## src/rtl/ws_bit_decoder.sv

```systemverilog
// ws_bit_decoder: times WS high pulses/low gaps into shift commands {decode_bit, shift_en, treset}; o_err port when WS_BIT_DECODER_ERR_EN is defined
module ws_bit_decoder #(
  parameter int CNT_W        = 10,
  parameter int MIN_HIGH     = 3,
  parameter int BIT_THRESH   = 12,
  parameter int RESET_CYCLES = 1000
) (
  input  logic             i_clk,
  input  logic             i_rst_n,
  input  logic [1:0]       i_ctrl,
  output logic [2:0]       o_shift,
`ifdef WS_BIT_DECODER_ERR_EN
  output logic             o_err,
`endif
  output logic [CNT_W-1:0] o_count
);
  if (!(MIN_HIGH < BIT_THRESH && BIT_THRESH < RESET_CYCLES && RESET_CYCLES < 2**CNT_W)) begin : g_bad_params
    $error("ws_bit_decoder: need MIN_HIGH < BIT_THRESH < RESET_CYCLES < 2**CNT_W");
  end
  localparam logic [CNT_W-1:0] C_MAX = '1;
  localparam logic [CNT_W-1:0] C_MIN = CNT_W'(MIN_HIGH);
  localparam logic [CNT_W-1:0] C_BIT = CNT_W'(BIT_THRESH);
  localparam logic [CNT_W-1:0] C_RST = CNT_W'(RESET_CYCLES);
  localparam logic [CNT_W-1:0] C_ONE = CNT_W'(1);
  typedef enum logic [1:0] {IDLE, HIGH, LOW} state_t;
  state_t           state, state_n;
  logic [CNT_W-1:0] cnt, cnt_n, cnt_inc;
  logic             dbit, dbit_n, sen, sen_n, tres, tres_n, rise, fall;
`ifdef WS_BIT_DECODER_ERR_EN
  logic             err, err_n;
`endif
  always_comb begin
    rise    = i_ctrl[1] & ~i_ctrl[0];
    fall    = i_ctrl[0] & ~i_ctrl[1];
    cnt_inc = (cnt == C_MAX) ? cnt : cnt + C_ONE;
    state_n = state;
    cnt_n   = cnt;
    dbit_n  = dbit;
    sen_n   = 1'b0;
    tres_n  = 1'b0;
`ifdef WS_BIT_DECODER_ERR_EN
    err_n   = 1'b0;
`endif
    case (state)
      IDLE: begin
        state_n = rise ? HIGH : IDLE;
        cnt_n   = rise ? C_ONE : '0;
      end
      HIGH: begin
        state_n = fall ? LOW : HIGH;
        cnt_n   = fall ? C_ONE : cnt_inc;
        sen_n   = fall && cnt >= C_MIN;
        dbit_n  = (fall && cnt >= C_MIN) ? (cnt >= C_BIT) : dbit;
`ifdef WS_BIT_DECODER_ERR_EN
        err_n   = fall && (cnt < C_MIN || cnt == C_MAX);
`endif
      end
      LOW: begin
        tres_n  = !rise && cnt == C_RST;
        state_n = rise ? HIGH : (cnt == C_RST) ? IDLE : LOW;
        cnt_n   = rise ? C_ONE : (cnt == C_RST) ? '0 : cnt_inc;
      end
      default: begin
        state_n = IDLE;
        cnt_n   = '0;
      end
    endcase
  end
  always_ff @(posedge i_clk or negedge i_rst_n) begin
    if (!i_rst_n) begin
      state <= IDLE;
      cnt   <= '0;
      dbit  <= 1'b0;
      sen   <= 1'b0;
      tres  <= 1'b0;
`ifdef WS_BIT_DECODER_ERR_EN
      err   <= 1'b0;
`endif
    end else begin
      state <= state_n;
      cnt   <= cnt_n;
      dbit  <= dbit_n;
      sen   <= sen_n;
      tres  <= tres_n;
`ifdef WS_BIT_DECODER_ERR_EN
      err   <= err_n;
`endif
    end
  end
  assign o_shift = {dbit, sen, tres};
  assign o_count = cnt;
`ifdef WS_BIT_DECODER_ERR_EN
  assign o_err   = err;
`endif
endmodule

```

## config.mk

```make
export PLATFORM = ihp-sg13g2
export DESIGN_NAME = ws_bit_decoder
export DESIGN_NICKNAME = d
export VERILOG_FILES = /design/src/rtl/ws_bit_decoder.sv
export SDC_FILE = /design/constraint.sdc
export NUM_CORES = 1
export LEC_CHECK = 0
export BUFFER_PORTS_ARGS = -buffer_cell sg13g2_buf_2
export CORE_AREA = 24 24 87 90
export DETAILED_ROUTE_END_ITERATION = 10
export DIE_AREA = 0 0 111 114
export GPL_ROUTABILITY_DRIVEN = 0
export PLACE_DENSITY_LB_ADDON = 0.25
export SYNTH_ARGS = -nofsm -noshare
export SYNTH_HDL_FRONTEND = slang
export SYNTH_SLANG_ARGS = --single-unit
```

## constraint.sdc

```tcl
create_clock -name i_clk -period 1.37 [get_ports i_clk]
set_input_delay 0.3425 -clock i_clk [delete_from_list [all_inputs] [get_ports i_clk]]
set_output_delay 0.3425 -clock i_clk [all_outputs]
set_load 0.1 [all_outputs]
```

# After elaboration in Yosys (flattened, before gate mapping)
# Index checks and enable logic that the tools add are counted.
# W data, S select, Z words.
# totals
in_bits	4
word_cells	34
register_bits	15
out_inout_bits	13
# op_classes
muxes	13
reduce_logical	5
n_lt_le_gt_ge	2
n_addsub	1
bitwise	4
eq_ne	4
# ops
operator	n
$mux W10	4
$pmux W10 S3	1
$eq A10 B10 Y1 const B	2
$add A10 B1 Y10 const B	1
$ge A10 B2 Y1 const B	1
$ge A10 B4 Y1 const B	1
$mux W2	3
$pmux W2 S3	1
$mux W1	4
$and A1 B1 Y1	2
$eq A2 B1 Y1 const B	1
$eq A2 B2 Y1 const B	1
$logic_and A1 B1 Y1	2
$logic_not A2 Y1	1
$not A1 Y1	2
$reduce_and A2 Y1	1
$logic_not A1 Y1	1

# Logic depth before layout (Yosys ltp)
# Gate-level depths: netlist (run 1).
# logic_depth
ltp_word	5
mapped_depth	5
depth_no_buf	4

# Least setup slack after synthesis (run 1)
# Ideal clock, no wire load.
# synth_timing
path_type	register to register
startpoint	reg cnt[5], in the netlist o_count[5]
endpoint	reg cnt[5], in the netlist o_count[5]
t_arrival_ps	1387
setup_time_ps	150
required_ps	1220
n_path_buf	0
setup_slack_ps	-168
synth_period_minus_slack_ps	1538
stages_incl_launch_ff	5
path_cell_list	dfrbpq_1 > and2_2 > nand4_1 > o21ai_1 > a221oi_1
# synth_via
elab_chain_len	5
word_cells_on_any_way	8
classes_between	add/sub: 1; eq/ne: 2; mux: 5
# synth_lines
element	line	source
start: declaration	27	logic [CNT_W-1:0] cnt, cnt_n, cnt_inc;
start signal: assignment	81	cnt <= cnt_n;
$add A10 B1 Y10 or $eq A10 B10 Y1 (tied branches)	35	cnt_inc = (cnt == C_MAX) ? cnt : cnt + C_ONE;
$mux W10	35	
$mux W10 (2 in series)	61	cnt_n = rise ? C_ONE : (cnt == C_RST) ? '0 : cnt_inc;
$pmux W10 S3 *	44	case (state)
via cnt_n[5]	27	
# The timed path passes the listed nets; every way through them passes the cells marked *.
# A chain may end at the register's enable or synchronous reset.

# Worst setup path in the final report (run 1)
# layout_timing
startpoint	reg cnt[2], in the netlist o_count[2]
endpoint	reg cnt[5], in the netlist o_count[5]
# The elaborated chain is that of the path after synthesis.

==> results of run 1 <==
cells by family (layout without fill, tap and decap cells):
logic type / after synthesis / count (layout)
AOI/OAI and AO/OA: 20 / 20
and+or+nand+nor: 39 / 39
xor gates and xnor gates: 3 / 3
DFF: 15 / 15
buffers and inverters: 7 / 30
cell usage in the layout (no fill, tap or decap):
cell type,n
buf_2,22
dfrbpq_1,10
a21oi_1,9
nor2_1,6
and2_1,6
nand2_1,6
nor2b_1,5
o21ai_1,5
dfrbpq_2,5
inv_1,4
a221oi_1,4
buf_1,4
nand2b_1,3
nor3_1,3
nand3_1,2
and4_1,2
xor2_1,2
a22oi_1,2
and2_2,1
nand4_1,1
and4_2,1
xnor2_1,1
nand3b_1,1
and3_1,1
or4_1,1
report_power, final:
group / switching [W] / internal [W]
logic: 0.000190 / 0.0000717
registers: 0.0000360 / 0.000654
clock network: 0.000108 / 0.0000906
stage by stage:
stage / util / hold WS [ns] / std cells / worst slack, ns
finish: 0.424 / 0.312 / 107 / 0.216
global route: 0.424 / 0.294 / 107 / 0.0684
CTS: 0.424 / 0.311 / 107 / 0.214
detailed placement: 0.406 / 0.293 / 99 / 0.231
global placement: 0.406 / 0.287 / 99 / 0.277
floorplan: - / 0.275 / 84 / 0.0253
worst max-delay path by stage:
| stage | from | endpoint | slack, ns | cells past startpoint |
|---|---|---|---|---|
| 2_1_floorplan | o_count[2] | o_count[7] | 0.03 | 5 |
| 3_3_place_gp | i_ctrl[1] | o_count[6] | 0.28 | 5 |
| 5_1_grt | o_count[0] | o_count[6] | 0.07 | 4 |
| 3_5_place_dp | o_count[0] | o_count[5] | 0.23 | 4 |
| 4_1_cts | o_count[2] | o_count[5] | 0.21 | 4 |
| 6_report | o_count[2] | o_count[5] | 0.22 | 4 |
registers in the layout (all words and copies together) (netlist names):
register  count
dbit          1
o_count      10
sen           1
state         2
tres          1
per-layer routing:
| metal | vias up | wire length (um) | share of wire | global-route usage |
|---|---|---|---|---|
| Metal1 | 350 | - | - | - |
| Metal2 | 291 | 1560 | 0.54 | 0.0910 |
| Metal3 | 8 | 1290 | 0.45 | 0.0548 |
| Metal4 | 0 | 21 | 0.0073 | 0 |
| Metal5 | - | 0 | 0 | 0 |
cell type report:
cell class	instances	area, sq um	area share
multi-input cells	62	617	0.383
clock buffers	7	59.9	0.0372
inverters	3	16.3	0.0101
flip-flops and latches	15	744	0.462
clock inverters	1	5.44	0.00338
repair buffers	19	169	0.105
==> flow_summary.toml, run 1 <==
[floorplan]
dieArea_sq_um = 12700
die_w_um = 111
rows = 16
start_util = 0.367
core_sq_um = 3800
io_pins = 17
taps = 0
die_h_um = 114

[global_routing]
antenna_found_initial = 0
overflow = 0
first_global_vias = 698
grt_pass1_wl_mm = 4.58
track_usage = 0.0353
grt_max_degree = 9

[yosys]
synthXorXnorAreaFrac = 0.0312
synth_top_area_frac = 0.526
synth_top_area_cell = "dfrbpq_1"
synth_comb_area_leader = "simple AND/OR/NAND/NOR gates"
syn_area_sq_um = 1400
synth_area_leaders = "dfrbpq_1 (53%), a21oi_1 (5.8%), a221oi_1 (4.2%), and2_1 (3.9%), nor2b_1 (3.2%)"
synth-warning-count = 1
synthSimpleGateAreaFrac = 0.262
synth_seq_area_share = 0.526
muxShareOfSynthArea = 0
ys.flop_type = "dfrbpq_1"
synth_commonest_cells = "dfrbpq_1 (15), a21oi_1 (9), and2_1 (6), nand2_1 (6), nor2_1 (6)"
synth_fp_nets = 88
synth_compound_area_frac = 0.148
yosysMostFrequentCell = "dfrbpq_1"
ys_types = 23
avgSynthCellArea_sq_um = 16.6
syn-instance-count = 84
ys_ff_latch = 15

[cts]
clk_latency_ns = 0.19
cts_buffers = 5
cts.hold.buffers_added = 0
cts_sinks = 15
htreeDepth = 2
clkTransAtPathRegs_ns = 0.06
cts_tree = "built"
cts_max_path_buffers = 2
clockRootBuffer = "buf_2"
post_cts_resized = 0
cts_setup_buffers = 0

[placed_design]
dpl_cell_area_sq_um = 1550
io_buffer_count = 16
dp_hpwl_mm = 2.10

[timing]
final-hold-violation-count = 0
min_period_ns = 1.15
setup_viol = 0
drv_slew = 0
fmax_mhz = 866
slew_headroom = 0.851
tns_ns = 0
layout_worst_path_cycle_share = 0.843
worst_pin_slew_ns = 0.373
grt_setup_unrepaired = "no"
drv_fanout = 0
skew_ns = 0.0114

[worst_setup_path]
r2r_start = "o_count[2]"
r2r_cells = 4
cp_slowest_cell = "o21ai_1"
path_class = "reg -> reg"
cp-end-kind = "flop"
rrSetupSlack_ns = 0.22
path_cells = "nor2_1, nand3_1, o21ai_1, a221oi_1"
r2r-end = "o_count[5]"
path_buf_inv = 0
slowest_delay_ns = 0.36
startpoint_type = "flop"
worstPathArrival_ns = 1.20
critical_path.top_delay_family = "compound AO/OA/AOI/OAI gates"
cp_max_fo = 7
required_ns = 1.42

[route]
avgRoutedWirePerCell_um = 26.8
num_vias = 649
vias_per_cell = 6.07
routed_wl_mm = 2.86
drt_iter0_drc = 63
drc = 0
first_pass_iters = 4
postRouteAntennaNets = 0

[min_path]
hold_class = "in -> reg"
holdPathEnd = "state[0]"
holdPathStages = 2
worstHoldStart = "i_ctrl[0]"

[pwr]
power_density_nw_per_um2 = 714
vdd_drop_max_mv = 4.59
p_leak_nw = 141
power_w = 0.00115

[layout]
layout.nets = 110
area_growth_pct = 15.3
final_cell_area_sq_um = 1610
drive_gt1_frac = 0.271
antenna_cells = 0
fillers = 247

[run]
cap_violations = 0

[outcome]
status = "finished clean"
Power figures use the tool's default switching activity.
==> run 2: changes to the inputs <==
==> constraint.sdc (replaced) <==
create_clock -name i_clk -period 1 [get_ports i_clk]
set_input_delay 0.25 -clock i_clk [delete_from_list [all_inputs] [get_ports i_clk]]
set_output_delay 0.25 -clock i_clk [all_outputs]
set_load 0.1 [all_outputs]
==> run 2 against run 1 <==
  * Clock power grew 26%
  * Largest cell class unchanged
  * Die area is the same
  * Highest routed layer unchanged
  * First-iteration DRC count grew 1.6%
  * Register-to-register slack lost 0.20 ns
  * Final cell count grew 17%
  * Setup slack lost 0.20 ns
  * Combinational power grew 79%
  * Largest power group unchanged
  * Core utilization grew 5.7 points
==> flow_summary.toml, run 2 (synthesis results as in run 1) <==
[layout]
final_cell_area_sq_um = 1830
final_util = 0.480
fillers = 226
area_growth_pct = 30.8
antenna_cells = 0
layout.nets = 129
layout_common_cells = "buf_1 (20), buf_2 (18), a21oi_1 (9), dfrbpq_2 (9)"
seqCellArea_sq_um = 751
mostFrequentLayoutCell = "buf_1"
drive_gt1_frac = 0.304
stdcell_count = 125
largest_reg_flops = 10
multi_input_area_sq_um = 631

[worst_setup_path]
required_ns = 1.05
startpoint_type = "flop"
cp-end-kind = "flop"
cp_max_fo = 4
path_class = "reg -> reg"
worstPathArrival_ns = 1.03

[pwr]
p_sw_frac = 0.281
p_comb_frac = 0.284
p_sw_w = 0.000462
power_density_nw_per_um2 = 901
vdd_drop_max_mv = 3.21
seqPwrFrac = 0.565
p_int_w = 0.00118
p_leak_nw = 134
clockPowerShare = 0.151

[cts]
cts_tree = "built"
clk_latency_ns = 0.18
cts_sinks = 15
cts_buffers = 5
cts_max_path_buffers = 2
htreeDepth = 2
clkTransAtPathRegs_ns = 0.05
clockRootBuffer = "buf_2"

[run]
cap_violations = 0

[placed_design]
io_buffer_count = 16
dpl_cell_area_sq_um = 1660
dp_hpwl_mm = 2.28
placedCellCount = 114

[route]
num_vias = 725
metal3WireLength_mm = 1.10
drc = 0
vias_per_cell = 5.80
wl_metal4_um = 87
postRouteAntennaNets = 0
metal2Wirelength_mm = 1.75
drt_iter0_drc = 64
highest_layer = "Metal4"
first_pass_iters = 4
avgRoutedWirePerCell_um = 23.5
routed_wl_mm = 2.94

[timing]
drv_slew = 0
whs_ns = 0.233
min_period_ns = 0.987
worst_pin_slew_ns = 0.218
slew_headroom = 0.913
setup_viol = 0
skew_ns = 0.00591
grt_setup_unrepaired = "yes"
drv_fanout = 0
tns_ns = 0
layout_worst_path_cycle_share = 0.987
final-hold-violation-count = 0
fmax_mhz = 1010

[global_routing]
overflow = 0
grt_pass1_wl_mm = 4.52
antenna_found_initial = 0
track_usage = 0.0341
first_global_vias = 708
grt_max_degree = 8

[floorplan]
rows = 16
taps = 0
dieArea_sq_um = 12700
io_pins = 17
start_util = 0.367
core_sq_um = 3800
die_h_um = 114
die_w_um = 111

[outcome]
status = "finished clean"

[min_path]
hold_class = "in -> reg"
run 2: cell count changes in the layout (fill, tap and decap cells not counted), sizes merged:
cell and delta:
buf +18
run 2: final timing paths:
kind	from	end	cells past startpoint	slack (ns)
worst max register to register	o_count[5]	o_count[8]	5	0.01
max in group asynchronous	i_rst_n	o_count[4]	2	0.49
worst max-delay path	o_count[5]	o_count[8]	5	0.01
worst min-delay path	i_ctrl[0]	state[0]	2	0.23
worst min register to register	o_count[9]	o_count[9]	2	0.32
min in group asynchronous	i_rst_n	state[0]	1	0.31
run 2: metrics by stage:
stage                     setup WS [ns]  total power [W]
after floorplan                  -0.319          0.00123
after global placement           0.0144          0.00135
after detailed placement       -0.00416          0.00136
after CTS                      0.000631          0.00162
after global routing            -0.0502          0.00171
final                            0.0135          0.00165
run 2: area by class of cell:
class	instances	share of cell area
inverter	3	0.00894
multi-input combinational	62	0.346
timing repair buffer	38	0.203
sequential	15	0.411
clock inverter	1	0.00298
clock buffer	6	0.0288
run 2: routing by layer:
metal / vias up / global-route usage
Metal4: 0 / 0
Metal5: - / 0
Metal3: 16 / 0.0455
Metal2: 320 / 0.0983
Metal1: 389 / -
run 2: repair_timing:
action	in CTS	in global routing
endpoints found under the setup margin	4	15
setup buffers	0	4
gates resized for setup	5	9
pin swaps	1	7
hold buffers	0	0
run 2: power groups by stage:
| stage | clock network [W] | registers, W | logic (W) |
|---|---|---|---|
| 2_1_floorplan | 0 | 0.00109 | 0.000141 |
| 3_3_place_gp | 0 | 0.000938 | 0.000415 |
| 3_5_place_dp | 0 | 0.000940 | 0.000416 |
| 4_1_cts | 0.000258 | 0.000928 | 0.000429 |
| 5_1_grt | 0.000282 | 0.000933 | 0.000499 |
| 6_report | 0.000250 | 0.000930 | 0.000468 |
run 2: critical path: stages (launching register included):
cell and delay (ns):
dfrbpq_2 0.19, and2_2 0.10, nand4_1 0.14, o21ai_1 0.21, buf_2 0.14, a221oi_1 0.07
==> run 3: changes to the inputs <==
--- a/config.mk
+++ b/config.mk
@@ -11,6 +11,7 @@
 export DIE_AREA = 0 0 111 114
 export GPL_ROUTABILITY_DRIVEN = 0
 export PLACE_DENSITY_LB_ADDON = 0.25
+export REMOVE_ABC_BUFFERS = 1
 export SYNTH_ARGS = -nofsm -noshare
 export SYNTH_HDL_FRONTEND = slang
 export SYNTH_SLANG_ARGS = --single-unit
==> run 3 against run 2 <==
  * Count of clock-buffer cells in the layout shrank 1
  * Worst hold slack lost 0.0083 ns
  * Sequential power is essentially flat
  * Fmax grew 4.5%
  * Global-route usage is essentially flat
  * Final area grew 4.7%
  * Clock power shrank 5%
  * Clock skew shrank 0.0046 ns
  * Total power grew 0.41%
  * Routed wire length shrank 2.8%
  * Die area is the same
  * Setup slack gained 0.042 ns
==> flow_summary.toml, run 3 (synthesis results as in run 1) <==
[timing]
final-hold-violation-count = 0
skew_ns = 0.00127
worst_pin_slew_ns = 0.214
setup_viol = 0
grt_setup_unrepaired = "no"
layout_worst_path_cycle_share = 0.944
slew_headroom = 0.915
fmax_mhz = 1060
whs_ns = 0.225
drv_fanout = 0
min_period_ns = 0.944
drv_slew = 0

[global_routing]
grt_pass1_wl_mm = 4.43
first_global_vias = 728
grt_max_degree = 9
antenna_found_initial = 0
track_usage = 0.0342
overflow = 0

[floorplan]
core_sq_um = 3800
io_pins = 17
die_w_um = 111
start_util = 0.367
taps = 0
rows = 16
dieArea_sq_um = 12700
die_h_um = 114

[placed_design]
dp_hpwl_mm = 2.18
io_buffer_count = 16
dpl_cell_area_sq_um = 1680
placedCellCount = 116

[layout]
multi_input_area_sq_um = 640
layout_common_cells = "buf_1 (20), buf_2 (17), dfrbpq_1 (14), a21oi_1 (9)"
seqCellArea_sq_um = 737
final_util = 0.503
layout.nets = 134
mostFrequentLayoutCell = "buf_1"
drive_gt1_frac = 0.279
antenna_cells = 0
stdcell_count = 129
fillers = 228
largest_reg_flops = 10
final_cell_area_sq_um = 1910
area_growth_pct = 36.9

[route]
routed_wl_mm = 2.86
wl_metal4_um = 54
drt_iter0_drc = 38
vias_per_cell = 5.67
first_pass_iters = 4
metal3WireLength_mm = 1.30
num_vias = 732
postRouteAntennaNets = 0
drc = 0
avgRoutedWirePerCell_um = 22.1
metal2Wirelength_mm = 1.51

[worst_setup_path]
startpoint_type = "flop"
cp-end-kind = "output port"
critical_path.top_delay_family = "buffers and inverters"
path_buf_inv = 2
cp_slowest_cell = "dfrbpq_1"
slowest_delay_ns = 0.20
required_ns = 0.75
worstPathArrival_ns = 0.69
cp_max_fo = 4
path_class = "reg -> out"
path_cells = "buf_1, buf_4"

[cts]
cts_buffers = 5
htreeDepth = 2
clkTransAtPathRegs_ns = 0.05
clockRootBuffer = "buf_2"
cts_max_path_buffers = 2
cts_tree = "built"
clk_latency_ns = 0.18
cts.hold.buffers_added = 0
cts_sinks = 15

[outcome]
status = "finished clean"

[pwr]
power_density_nw_per_um2 = 865
p_leak_nw = 129
vdd_drop_max_mv = 6.70

[min_path]
hold_class = "in -> reg"

[run]
cap_violations = 0
[run 3: worst paths after layout]
kind,endpoint,cells past startpoint,startpoint,slack (ns)
hold reg to reg,dbit,2,dbit,0.30
setup / recovery,o_count[1],2,o_count[1],0.06
max in group asynchronous,tres,2,i_rst_n,0.56
hold / removal,state[0],2,i_ctrl[0],0.23
min in group asynchronous,o_count[7],1,i_rst_n,0.33
setup reg to reg,o_count[7],4,o_count[1],0.07
[run 3: per-stage QoR]
step	setup slack, ns	setup TNS (ns)	total power, W
final	0.0557	0	0.00165
after global routing	0.00193	0	0.00172
after CTS	0.00332	0	0.00160
after detailed placement	-0.0316	-0.0338	0.00134
after global placement	0.0247	0	0.00134
after floorplan	-0.538	-5.19	0.00122
[run 3: final cells by class]
cell class                      count  share of cell area
Clock inverter                      1             0.00285
Multi-Input combinational cell     62               0.335
Timing Repair Buffer               43               0.245
Sequential cell                    15               0.385
Clock buffer                        5              0.0237
Inverter                            3             0.00854
[run 3: routing by layer]
| metal | vias to the layer above | share of wire | global-route usage |
|---|---|---|---|
| Metal2 | 322 | 0.53 | 0.0841 |
| Metal3 | 12 | 0.45 | 0.0563 |
| Metal1 | 398 | - | - |
| Metal5 | - | 0 | 0 |
| Metal4 | 0 | 0.019 | 0 |
[run 3: what timing repair did]
| action | 4_1_cts | 5_1_grt |
|---|---|---|
| pin swaps | 2 | 5 |
| hold endpoints to repair | 0 | 0 |
| resized for setup | 2 | 20 |
| setup buffers | 3 | 4 |
| endpoints found under the setup margin | 7 | 21 |
[run 3: where the power goes]
group	total [W]	internal [W]	switching (W)
sequential	0.000928	0.000900	0.0000283
combinational	0.000488	0.000188	0.000301
clock	0.000237	0.000102	0.000136
total	0.00165	0.00119	0.000465
[run 3: worst reg2reg max path: stages (launching register included)]
cell and delay, ns:
dfrbpq_1 0.20, and4_1 0.17, and2_1 0.17, and4_2 0.21
a221oi_1 0.05
